**src/rtl/memory_arbiter_pkg.sv**
```systemverilog
// Shared definitions for memory_arbiter: FSM state encoding, grant IDs and the
// round-robin winner selection used in IDLE.
package memory_arbiter_pkg;

    typedef enum logic [1:0] {
        ST_IDLE = 2'd0,
        ST_BUSY = 2'd1,
        ST_RESP = 2'd2
    } arb_state_t;

    localparam logic GRANT_INSTR = 1'b0;
    localparam logic GRANT_DATA  = 1'b1;

    // On a tie the port that was not served last wins.
    function automatic logic pick_winner(input logic i_req, input logic d_req,
                                         input logic last_grant);
        if (i_req && d_req) begin
            return ~last_grant;
        end
        if (d_req) begin
            return GRANT_DATA;
        end
        return GRANT_INSTR;
    endfunction

endpackage

```
**src/rtl/memory_arbiter_timeout.sv**
```systemverilog
// BUSY-cycle watchdog for memory_arbiter; only instantiated when
// MEMORY_ARBITER_TIMEOUT_EN is defined.
module arbiter_timeout_counter #(
    parameter int TIMEOUT_CYCLES = 64
) (
    input  logic clk,
    input  logic resetN,
    input  logic i_clear,
    input  logic i_enable,
    output logic o_expired
);
    localparam int CW = $clog2(TIMEOUT_CYCLES + 1);

    logic [CW-1:0] r_count;

    // Expires during the TIMEOUT_CYCLES-th consecutive enabled cycle.
    assign o_expired = i_enable && (r_count == CW'(TIMEOUT_CYCLES - 1));

    always_ff @(posedge clk or negedge resetN) begin
        if (!resetN) begin
            r_count <= '0;
        end else if (i_clear) begin
            r_count <= '0;
        end else if (i_enable && !o_expired) begin
            r_count <= r_count + CW'(1);
        end
    end

endmodule

```
**src/rtl/memory_arbiter.sv**
```systemverilog
// Round-robin arbiter sharing one memory port between the I-cache refill port
// and the D-cache port. Optional BUSY timeout: define MEMORY_ARBITER_TIMEOUT_EN.
module memory_arbiter
    import memory_arbiter_pkg::*;
#(
    parameter int ADDR_WIDTH     = 32,
    parameter int DATA_WIDTH     = 32,
    parameter int TIMEOUT_CYCLES = 64
) (
    input  logic                  clk,
    input  logic                  resetN,
    input  logic                  iReq,
    input  logic [ADDR_WIDTH-1:0] iAddr,
    output logic                  iAck,
    output logic [DATA_WIDTH-1:0] iRData,
    output logic                  iErr,
    input  logic                  dReq,
    input  logic                  dWe,
    input  logic [ADDR_WIDTH-1:0] dAddr,
    input  logic [DATA_WIDTH-1:0] dWData,
    output logic                  dAck,
    output logic [DATA_WIDTH-1:0] dRData,
    output logic                  dErr,
    output logic                  memReq,
    output logic                  memWe,
    output logic [ADDR_WIDTH-1:0] memAddr,
    output logic [DATA_WIDTH-1:0] memWData,
    input  logic                  memReady,
    input  logic [DATA_WIDTH-1:0] memRData,
    output logic                  grantData
);
    arb_state_t            r_state;
    arb_state_t            w_state_next;
    logic                  r_last_grant;
    logic                  r_grant;
    logic                  r_we;
    logic [ADDR_WIDTH-1:0] r_addr;
    logic [DATA_WIDTH-1:0] r_wdata;
    logic [DATA_WIDTH-1:0] r_rdata;

    logic w_start;
    logic w_complete;
    logic w_timeout;
    logic w_expired;
    logic w_winner;
    logic w_resp;

    assign w_winner = pick_winner(iReq, dReq, r_last_grant);

    always_comb begin
        w_state_next = r_state;
        w_start      = 1'b0;
        w_complete   = 1'b0;
        w_timeout    = 1'b0;
        case (r_state)
            ST_IDLE: begin
                if (iReq || dReq) begin
                    w_start      = 1'b1;
                    w_state_next = ST_BUSY;
                end
            end
            ST_BUSY: begin
                // A memReady coinciding with expiry is a normal completion.
                if (memReady) begin
                    w_complete   = 1'b1;
                    w_state_next = ST_RESP;
                end else if (w_expired) begin
                    w_timeout    = 1'b1;
                    w_state_next = ST_RESP;
                end
            end
            ST_RESP: begin
                w_state_next = ST_IDLE;
            end
            default: begin
                w_state_next = ST_IDLE;
            end
        endcase
    end

    always_ff @(posedge clk or negedge resetN) begin
        if (!resetN) begin
            r_state <= ST_IDLE;
        end else begin
            r_state <= w_state_next;
        end
    end

    always_ff @(posedge clk or negedge resetN) begin
        if (!resetN) begin
            r_last_grant <= GRANT_DATA;
            r_grant      <= GRANT_INSTR;
            r_we         <= 1'b0;
            r_addr       <= '0;
            r_wdata      <= '0;
            r_rdata      <= '0;
        end else begin
            if (w_start) begin
                r_grant <= w_winner;
                r_we    <= (w_winner == GRANT_DATA) ? dWe : 1'b0;
                r_addr  <= (w_winner == GRANT_DATA) ? dAddr : iAddr;
                r_wdata <= (w_winner == GRANT_DATA) ? dWData : '0;
            end
            if (w_complete) begin
                r_rdata <= r_we ? '0 : memRData;
            end else if (w_timeout) begin
                r_rdata <= '0;
            end
            if (r_state == ST_RESP) begin
                r_last_grant <= r_grant;
            end
        end
    end

    // Memory side is driven from latched registers only, never live inputs.
    assign memReq    = (r_state == ST_BUSY);
    assign memWe     = memReq & r_we;
    assign memAddr   = r_addr;
    assign memWData  = r_wdata;
    assign grantData = r_grant;

    assign w_resp = (r_state == ST_RESP);
    assign iAck   = w_resp && (r_grant == GRANT_INSTR);
    assign dAck   = w_resp && (r_grant == GRANT_DATA);
    assign iRData = iAck ? r_rdata : '0;
    assign dRData = dAck ? r_rdata : '0;

`ifdef MEMORY_ARBITER_TIMEOUT_EN
    logic w_tmo_clear;
    logic w_tmo_enable;
    logic r_err;

    assign w_tmo_clear  = (r_state == ST_IDLE);
    assign w_tmo_enable = (r_state == ST_BUSY) && !memReady;

    arbiter_timeout_counter #(
        .TIMEOUT_CYCLES(TIMEOUT_CYCLES)
    ) u_timeout (
        .clk      (clk),
        .resetN   (resetN),
        .i_clear  (w_tmo_clear),
        .i_enable (w_tmo_enable),
        .o_expired(w_expired)
    );

    always_ff @(posedge clk or negedge resetN) begin
        if (!resetN) begin
            r_err <= 1'b0;
        end else if (w_start || w_complete) begin
            r_err <= 1'b0;
        end else if (w_timeout) begin
            r_err <= 1'b1;
        end
    end

    assign iErr = iAck & r_err;
    assign dErr = dAck & r_err;
`else
    assign w_expired = 1'b0;
    assign iErr      = 1'b0;
    assign dErr      = 1'b0;
`endif

endmodule

```
**config.mk**
```make
export PLATFORM = ihp-sg13g2
export DESIGN_NAME = memory_arbiter
export DESIGN_NICKNAME = d
export VERILOG_FILES = /design/src/rtl/memory_arbiter_pkg.sv /design/src/rtl/memory_arbiter_timeout.sv /design/src/rtl/memory_arbiter.sv
export SDC_FILE = /design/constraint.sdc
export NUM_CORES = 1
export LEC_CHECK = 0
export ABC_CLOCK_PERIOD_IN_PS = 1000
export BUFFER_PORTS_ARGS = -buffer_cell sg13g2_buf_2
export CORE_ASPECT_RATIO = 0.9
export CORE_MARGIN = 20
export CORE_UTILIZATION = 49
export CTS_CLUSTER_DIAMETER = 50
export DETAILED_ROUTE_END_ITERATION = 6
export GPL_ROUTABILITY_DRIVEN = 0
export GPL_TIMING_DRIVEN = 0
export PLACE_DENSITY = 0.82
export SETUP_SLACK_MARGIN = 0.15
export SYNTH_ARGS = -nofsm -noshare
export SYNTH_HDL_FRONTEND = slang
export SYNTH_SLANG_ARGS = --single-unit
```
**constraint.sdc**
```tcl
create_clock -name clk -period 1 [get_ports clk]
set_clock_uncertainty 0.05 [all_clocks]
set_input_delay 0.15 -clock clk [delete_from_list [all_inputs] [get_ports clk]]
set_output_delay 0.15 -clock clk [all_outputs]
set_load 0.01 [all_outputs]
```
==> summary.txt, run 1 <==
Status
  – Run status: finished, violations left
  – Failing checks: max-fanout violations, negative setup slack

Clock tree
  – CTS Buf Count: 17
  – Max Root-Sink Buffers: 2
  – Clock Latency Late Sink: ~300 ps
  – CTS clk-pin slew, worst paths: 30 ps
  – Sink Count: 101
  – CTS tree: built
  – Root buf cell: buf_8
  – H-tree depth: 4

Synthesis
  – Complex-gate fraction of the synthesized area: between 10% and 20%
  – Yosys cell types: 25
  – Largest family of logic cells by synthesized area: simple AND/OR/NAND/NOR gates
  – Sequential area share after synthesis: between 50% and 60%
  – Post-synthesis mux area share: 0%
  – Syn_area_per_cell: 16.21 µm²
  – Mapped Cells: between 600 and 700
  – Simple-gate share of the synthesized area: 18.68%
  – Syn. warnings: 1
  – Synthesis-stage register bit count: 101
  – Synth Cell Area: 9841 µm²
  – XOR/XNOR Fraction of Synth Area: 0%

Cells and area
  – Fin nets: 1239
  – Fin util: approximately nine tenths
  – Layout area overhead: 75.42%
  – Final Cell Area: 17260 µm²
  – Commonest non-fill, non-tap cells in the layout: buf_2, o21ai_1, dfrbpq_1
  – Inserted Diodes: 0
  – Fill count: ~420
  – Commonest non-fill, non-tap cell in the layout: buf_2
  – Share of cells above drive strength 1: 38.33%

Job
  – MaxCap Viol Count: 0

Detailed routing
  – DR vias/cell: 6.892
  – 1st-pass router iterations: 5
  – Iteration-0 DRC Markers: 868
  – Drt total wl: 44330 µm
  – Via count: between 7000 and 8000
  – DRC: 0
  – Post-route ant nets: 0
  – Routed wire per std cell: 39.80 µm

Min path
  – Worst Hold Path EP: memAddr[31]
  – Worst Hold Launch: dReq
  – Min-Delay Path Depth: 4
  – Hold crit path type: primary input to flip-flop

Timing
  – F_max: 701.9 MHz
  – Final hold viol count: 0
  – Final setup margin: -424.8 ps
  – Max transition margin: roughly nine tenths
  – Least-Margin Pin Slew: 285.2 ps
  – Final setup violating endpoints: 168
  – Slew Viols, Final: 0
  – Max-fanout violation count: 1
  – Final period utilization: 142.5%
  – Final worst path period need: 1425 ps
  – RSZ-0062 raised after global routing: yes
  – Setup_tns: -51720 ps

Floorplanning
  – Core ar.: 19120 µm²
  – IO Count: around 270
  – Row count: 34
  – DIE WIDTH: ~190 µm
  – Initial Utilization: a little over 50%
  – Num tapcells: 0
  – Die area: approximately 33000 µm²
  – Die height: 174.4 µm

Critical path
  – Setup CP Type: flip-flop to output pin
  – Arr. time, crit path: around 1200 ps
  – Flop2flop setup slack: -370 ps
  – Crit path launch type: flip-flop
  – FF-to-FF End: memAddr[27]
  – Setup crit end kind: output pin
  – Reg2Reg Depth: 10
  – Required time worst endpoint: 800 ps
  – R2r startpoint: r_state[1]
  – Crit path max fanout: 8

Placed design
  – Port bufs: 265
  – Placement Cell Area: 12780 µm²
  – Post-DP HPWL: 23020 µm

Global route
  – First-pass GRT wire length: 55050 µm
  – GRT Total Usage: approximately 15%
  – Total grt overflow: 0
  – Initial antenna violation count: 0
  – Largest net degree at the start of global routing: 17
  – Number of global-route vias before repair: between 6000 and 7000

Power
  – Total chip power: around 22 mW
  – VDD IR max: 12370 µV
  – Power Density: 1290 nW/µm²
  – LEAKAGE: 370.5 nW
## power by group
part | total (mW) | switching (mW) | internal (mW)
sequential | 9.00 | 0.880 | 8.11
combinational | 9.48 | 4.40 | 5.08
clock | 3.80 | 1.37 | 2.43
total | 22.3 | 6.65 | 15.6
## cells by family after synthesis
group | count (synthesis)
AOI/OAI and AO/OA | 164
other | 1
DFF | 101
and+or+nand+nor | 207
buffers and inverters | 134
## how the worst max path moves through the flow
stage	start	to	slack, ps	depth (start not counted)
global route	grantData	dRData[9]	-490	7
finish	grantData	dRData[9]	-420	7
detailed placement	r_last_grant	memWData[20]	-340	7
floorplan	r_state[0]	iRData[10]	120	4
CTS	r_state[0]	iRData[28]	-310	7
global placement	resetN	memAddr[17]	-720	1
## layout make-up
cell class                      instances  area [µm²]  area share, %
Clock buffer                           17       749.3          4.341
Inverter                               71       399.2          2.312
Multi-Input combinational cell        371        3609          20.90
Timing Repair Buffer                  478        6122          35.46
Clock inverter                         11       59.88         0.3468
Tie cell                                2       14.52        0.08408
Sequential cell                       101        4953          28.69
Buffer                                 63        1357          7.861
## synth_stat cells, drive strengths merged
library cell | number | area (µm²)
nand2b | 2 | 29.03
nor2 | 4 | 36.29
and2 | 97 | 880.0
nand2 | 65 | 475.4
buf | 63 | 932.6
nor2b | 2 | 18.14
inv | 71 | 395.5
a21oi | 1 | 9.072
tielo | 1 | 7.258
o21ai | 99 | 898.1
a221oi | 32 | 464.5
dfrbpq | 101 | 4948
or2 | 2 | 18.14
nand3 | 1 | 9.072
a22oi | 32 | 347.2
nand3b | 1 | 12.70
nand4 | 33 | 359.3
## through the flow
step / cells / hold slack (ps) / setup WS [ps]
finish: 1114 / 109.7 / -424.8
global route: 1114 / 99.11 / -488.0
CTS: 1100 / 0.9266 / -312.5
detailed placement: 946 / 237.0 / -344.6
global placement: 873 / 231.7 / -718.2
floorplan: 608 / 181.5 / 124.1
## registers in the layout (all words and copies together), names as in the netlist
register      cells
memAddr          32
memWData         32
r_rdata          32
r_state           2
grantData         1
r_last_grant      1
r_we              1
## per-layer routing
metal	track usage (%)	wire length, µm
Metal5	0	114
Metal4	1.517	6669
Metal3	19.82	16310
Metal2	40.84	21240
## what timing repair did
action,in CTS,in global routing
setup buffers,29,14
endpoints found under the hold margin,97,0
hold buffers,97,0
pin swaps,56,17
gates resized for setup,172,26
setup endpoints to repair,193,182
## worst max-delay path, stage by stage (launching register included)
cell      delay [ps]
dfrbpq_1         220
inv_1             90
nor2_2           110
buf_8            120
buf_16            80
buf_16            70
and2_1           120
buf_2            110
Power figures use the tool's default switching activity.
==> inputs of run 2 (changes only) <==
Settings changed: CORE_ASPECT_RATIO 0.9 to 0.6, SLEW_MARGIN set to 10.
==> run 2 against run 1 <==
  * The flow still finishes with violations (max-fanout violations, negative setup slack)
  * Wire length shrank 4.2%
  * Cell area about the same
  * Register-to-register slack better by 30 ps
  * Die area grew 1.1%
  * Via count is 5.0% lower
  * Global-route usage is 0.71 points lower
  * Clock power about the same
  * Critical endpoint is now iRData[11]
  * Highest routed layer unchanged
==> summary.txt, run 2 (synthesis results as in run 1) <==
Timing
  – Final period utilization: 143.1% (+0.65 points)
  – Final setup margin: -431.3 ps (-6.522 ps)
  – Final worst path period need: 1431 ps (+6.522 ps)
  – Least-Margin Pin Slew: 274.1 ps (-11.09 ps)
  – RSZ-0062 raised after global routing: yes
  – Final hold viol count: 0 (unchanged)
  – F_max: 698.7 MHz (-0.46%)
  – Max-fanout violation count: 1 (unchanged)
  – Slew Viols, Final: 0 (unchanged)
  – Final setup violating endpoints: 168 (unchanged)
  – Max transition margin: 89.07% (+0.44 points)

Clock tree
  – Clock Latency Late Sink: 300 ps (about the same)
  – Max Root-Sink Buffers: 2 (unchanged)
  – Sink Count: 101 (unchanged)
  – CTS Buf Count: 17 (unchanged)
  – H-tree depth: 4 (unchanged)
  – CTS clk-pin slew, worst paths: 30 ps (about the same)
  – Root buf cell: buf_8
  – CTS tree: built

Power
  – Power Density: 1270 nW/µm² (-1.5%)
  – VDD IR max: 17690 µV (+43%)
  – LEAKAGE: 376.5 nW (+1.6%)
  – Total chip power: 21.91 mW (-1.6%)

Cells and area
  – Fin nets: 1231 (-0.65%)
  – Register area: 4952 µm² (about the same)
  – Layout area overhead: 75.26% (about the same)
  – Commonest non-fill, non-tap cell in the layout: buf_2
  – Inserted Diodes: 0 (unchanged)
  – Area of the multi-input gates: 3612 µm² (+0.10%)
  – Final Cell Area: 17250 µm² (about the same)
  – Commonest non-fill, non-tap cells in the layout: buf_2, o21ai_1, dfrbpq_1
  – Share of cells above drive strength 1: 39.01% (+0.68 points)
  – Fill count: 473 (+12%)

Floorplanning
  – Row count: 28 (-18%)
  – IO Count: 269 (unchanged)
  – Die area: 33390 µm² (+1.1%)
  – DIE WIDTH: 223.0 µm (+18%)
  – Num tapcells: 0 (unchanged)
  – Core ar.: 19310 µm² (+0.95%)
  – Die height: 149.8 µm (-14%)
  – Initial Utilization: 50.98% (-0.48 points)

Critical path
  – WP buf/inv: 4 (-1)
  – Setup CP Type: flip-flop to output pin
  – CP top delay family: simple AND/OR/NAND/NOR gates
  – Crit path max fanout: 8 (unchanged)
  – CP max stage cell: dfrbpq_2
  – Crit path launch type: flip-flop
  – Setup crit end kind: output pin
  – Top cell by count, worst path: buf_8
  – Max incr delay on CP: 180 ps (-40 ps)
  – Critical path depth in cells: 7 (unchanged)
  – CP Cell Sequence: nand2b_2 -> nor2_2 -> buf_8 -> buf_8 -> buf_8 -> and2_1 -> buf_2
  – Arr. time, crit path: 1230 ps (about the same)
  – Required time worst endpoint: 800 ps (about the same)
  – Reg2Reg Depth: 9 (-1)

Detailed routing
  – Iteration-0 DRC Markers: 831 (-4.3%)
  – Via count: 7293 (-5.0%)
  – Post-route ant nets: 0 (unchanged)
  – DRC: 0 (unchanged)
  – Drt total wl: 42470 µm (-4.2%)
  – Routed wire per std cell: 38.26 µm (-3.9%)
  – DR vias/cell: 6.570 (-4.7%)
  – 1st-pass router iterations: 5 (unchanged)

Placed design
  – Port bufs: 265 (unchanged)
  – Pre-CTS WS: -381.9 ps (-37.31 ps)
  – Placement Cell Area: 12780 µm² (unchanged)
  – Post-DP HPWL: 24580 µm (+6.8%)

Global route
  – Initial antenna violation count: 0 (unchanged)
  – First-pass GRT wire length: 52650 µm (-4.4%)
  – Total grt overflow: 0 (unchanged)
  – GRT Total Usage: 14.17% (-0.71 points)
  – Largest net degree at the start of global routing: 17 (unchanged)
  – Number of global-route vias before repair: 6688 (-2.1%)

Job
  – MaxCap Viol Count: 0 (unchanged)

Status
  – Failing checks: max-fanout violations, negative setup slack
  – Run status: finished, violations left

Min path
  – Hold crit path type: primary input to flip-flop
  – Min-Delay Path Depth: 3 (-1)
run 2: final cells by class:
class | count | share of cell area [%]
clock inverters | 11 | 0.3471
inverters | 71 | 2.304
plain buffers | 63 | 7.374
clock buffers | 21 | 4.513
tie cells | 2 | 0.08416
flip-flops and latches | 101 | 28.71
repair buffers | 470 | 35.72
multi-input cells | 371 | 20.94
run 2: per-stage QoR:
step	TNS [ps]	instances	util (%)	hold slack [ps]
2_1_floorplan	0	608	-	181.5
3_3_place_gp	-69630	873	63.48	229.5
3_5_place_dp	-50470	946	66.22	236.5
4_1_cts	-32750	1091	84.14	0.1247
5_1_grt	-60670	1110	89.34	3.320
6_report	-51250	1110	89.34	13.78
run 2: worst register-to-register path: stages (launching register included):
cell	delay (ps)
dfrbpq_2	180
buf_1	70
buf_2	90
buf_8	80
or2_1	110
buf_2	110
buf_4	90
buf_4	90
a221oi_1	160
a22oi_1	150
run 2: where the power goes:
part	internal [mW]	switching, mW	total [mW]
registers	8.11	0.852	8.96
logic	4.90	4.25	9.14
clock network	2.47	1.33	3.80
run 2: what timing repair did:
| action | CTS | global route |
|---|---|---|
| setup endpoints to repair | 199 | 194 |
| pin swaps | 15 | 64 |
| setup buffers | 19 | 20 |
| endpoints found under the hold margin | 94 | 0 |
| cloned | 0 | 0 |
| resized for setup | 128 | 75 |
| hold buffers | 94 | 0 |
run 2: worst paths after layout:
| check | to | slack, ps | from |
|---|---|---|---|
| max | iRData[11] | -430 | r_state[0] |
| min in group asynchronous | r_rdata[17] | 200 | resetN |
| max reg2reg | memAddr[5] | -340 | r_state[0] |
| max in group asynchronous | memAddr[26] | 290 | resetN |
| min reg2reg | r_rdata[7] | 250 | r_rdata[7] |
| min | r_rdata[18] | 10 | memRData[18] |
run 2: layer usage:
metal	wire length [µm]	GRT usage [%]	vias up	share of wire [%]
Metal1	-	-	3139	-
Metal2	20690	36.16	3555	49
Metal3	17050	21.39	591	40
Metal4	4667	0.9448	8	11
Metal5	64	0	-	0.15
==> inputs of run 3 (changes only) <==
Settings changed: PLACE_DENSITY 0.82 to unset, PLACE_DENSITY_LB_ADDON set to 0.15.
==> run 3 against run 2 <==
  * The run still ends with max-fanout violations, negative setup slack unresolved
  * First-iteration DRC count fell by 29%
  * Power shrank 2.4%
  * Worst setup slack better by 79 ps
==> summary.txt, run 3 (synthesis results as in run 1) <==
Clock tree
  – CTS Buf Count: 17 (unchanged)
  – Max Root-Sink Buffers: 2 (unchanged)
  – H-tree depth: 4 (unchanged)
  – Sink Count: 101 (unchanged)
  – Clock Latency Late Sink: 290 ps (about the same)
  – CTS clk-pin slew, worst paths: 30 ps (about the same)
  – CTS tree: built
  – Root buf cell: buf_8

Cells and area
  – Commonest non-fill, non-tap cells in the layout: buf_2, o21ai_1, dfrbpq_1
  – Finished Layout Cells: 1108 (-0.18%)
  – Final Cell Area: 16950 µm² (-1.7%)
  – Layout area overhead: 72.23%
  – Fin nets: 1229 (-0.16%)
  – Commonest non-fill, non-tap cell in the layout: buf_2
  – Inserted Diodes: 0 (unchanged)
  – Fin util: 87.80% (-1.5 points)
  – Share of cells above drive strength 1: 37.82% (-1.2 points)

Critical path
  – R2r startpoint: r_state[0]
  – Crit path launch type: flip-flop
  – Crit path max fanout: 8 (unchanged)
  – Setup crit end kind: output pin
  – Arr. time, crit path: 1150 ps (-80 ps)
  – Required time worst endpoint: 800 ps (about the same)
  – Reg2Reg Depth: 12 (+3)
  – Flop2flop setup slack: -340 ps (about the same)
  – FF-to-FF End: memWData[10]
  – Setup CP Type: flip-flop to output pin
  – Critical path origin: r_state[0]

Global route
  – Initial antenna violation count: 0 (unchanged)
  – Total grt overflow: 0 (unchanged)
  – Number of global-route vias before repair: 6824 (+2.0%)
  – Largest net degree at the start of global routing: 17 (unchanged)
  – GRT Total Usage: 14.36% (+0.19 points)
  – First-pass GRT wire length: 53520 µm (+1.7%)

Placed design
  – Placed insts: 945 (-0.11%)
  – Placement Cell Area: 12780 µm² (about the same)
  – Pre-CTS WS: -448.5 ps (-66.64 ps)
  – Post-DP HPWL: 25740 µm (+4.7%)
  – Port bufs: 265 (unchanged)

Floorplanning
  – Initial Utilization: 50.98% (unchanged)
  – DIE WIDTH: 223.0 µm (unchanged)
  – IO Count: 269 (unchanged)
  – Die height: 149.8 µm (unchanged)
  – Num tapcells: 0 (unchanged)
  – Core ar.: 19310 µm² (unchanged)
  – Row count: 28 (unchanged)
  – Die area: 33390 µm² (unchanged)

Timing
  – Final setup violating endpoints: 168 (unchanged)
  – Hold Slack: 15.28 ps (+1.506 ps)
  – Slew Viols, Final: 0 (unchanged)
  – Max-fanout violation count: 1 (unchanged)
  – Final period utilization: 135.2% (-7.9 points)
  – F_max: 739.5 MHz (+5.8%)
  – Final setup margin: -352.2 ps (+79.05 ps)
  – Final hold viol count: 0 (unchanged)
  – RSZ-0062 raised after global routing: yes
  – Setup_tns: -43770 ps (+7484 ps)
  – Least-Margin Pin Slew: 255.8 ps (-18.31 ps)
  – Max transition margin: 89.80% (+0.73 points)
  – Final worst path period need: 1352 ps (-79.05 ps)

Status
  – Failing checks: max-fanout violations, negative setup slack
  – Run status: finished, violations left

Job
  – MaxCap Viol Count: 0 (unchanged)

Min path
  – Min-Delay Path Depth: 3 (unchanged)
  – Worst Hold Path EP: memAddr[2]
  – Worst Hold Launch: iAddr[2]
  – Hold crit path type: primary input to flip-flop

Detailed routing
  – 1st-pass router iterations: 5 (unchanged)
  – DR WL Metal4: 2254 µm (-52%)
  – DRC: 0 (unchanged)
  – Routed wire per std cell: 33.51 µm (-12%)
  – Metal2 WL: 19020 µm (-8.1%)
  – Iteration-0 DRC Markers: 592 (-29%)
  – WL Metal3: 15830 µm (-7.1%)
  – DR vias/cell: 6.099 (-7.2%)
  – Drt total wl: 37130 µm (-13%)
  – Via count: 6758 (-7.3%)
  – Post-route ant nets: 0 (unchanged)

Power
  – VDD IR max: 20100 µV (+14%)
  – Total chip power: 21.38 mW (-2.4%)
  – Sw Pwr: 6.035 mW (-6.1%)
  – Logic pwr share: 40.6% (-1.1 points)
  – Power Density: 1261 nW/µm² (-0.71%)
  – Flop pwr share: 41.7% (+0.8 points)
  – Cell Int Power: 15.34 mW (-0.89%)
  – Switch share: 28.23% (-1.1 points)
  – Clock power frac: 17.7% (+0.3 points)
  – LEAKAGE: 368.2 nW (-2.2%)
## run 3: area by class of cell
type | count | area, µm²
tie | 2 | 14.52
inverter | 71 | 397.4
buffer | 63 | 1259
clock buffer | 21 | 778.4
clock inverter | 11 | 59.88
fill | 584 | 2355
multi-input combinational | 371 | 3576
sequential | 101 | 4953
timing repair buffer | 468 | 5911
## run 3: power by group through the flow
| stage | combinational (mW) | sequential (mW) | clock (mW) |
|---|---|---|---|
| after floorplan | 2.91 | 8.95 | 0 |
| after global placement | 5.27 | 8.80 | 0 |
| after detailed placement | 5.78 | 8.86 | 0 |
| after CTS | 8.12 | 8.84 | 3.80 |
| after global routing | 9.19 | 9.03 | 3.95 |
| final | 8.67 | 8.92 | 3.79 |
## run 3: worst max path at each step
stage	cells after the start	end	slack [ps]
floorplan	4	iRData[10]	120
global placement	1	memAddr[16]	-710
detailed placement	5	memWData[4]	-450
CTS	7	dRData[17]	-330
global route	7	iRData[18]	-420
finish	7	dRData[11]	-350
## run 3: per-layer routing
layer | share of wire, % | track usage, % | up-vias
Metal1 | - | - | 3130
Metal2 | 51 | 36.09 | 3247
Metal3 | 43 | 22.10 | 369
Metal4 | 6.1 | 0.9583 | 12
Metal5 | 0.081 | 0 | -
## run 3: worst max-delay path, stage by stage (launching register included)
cell      delay (ps)
dfrbpq_2         190
nand2b_2         130
nor2_2            90
buf_8            100
buf_8             80
buf_8             80
and2_2           110
buf_8             80
## run 3: what timing repair did
item                                   in CTS  in global routing
pin swaps                                  54                 22
resized for setup                         159                 21
setup endpoints to repair                 205                185
setup buffers                              35                  5
endpoints found under the hold margin      91                  0
hold buffers                               91                  0
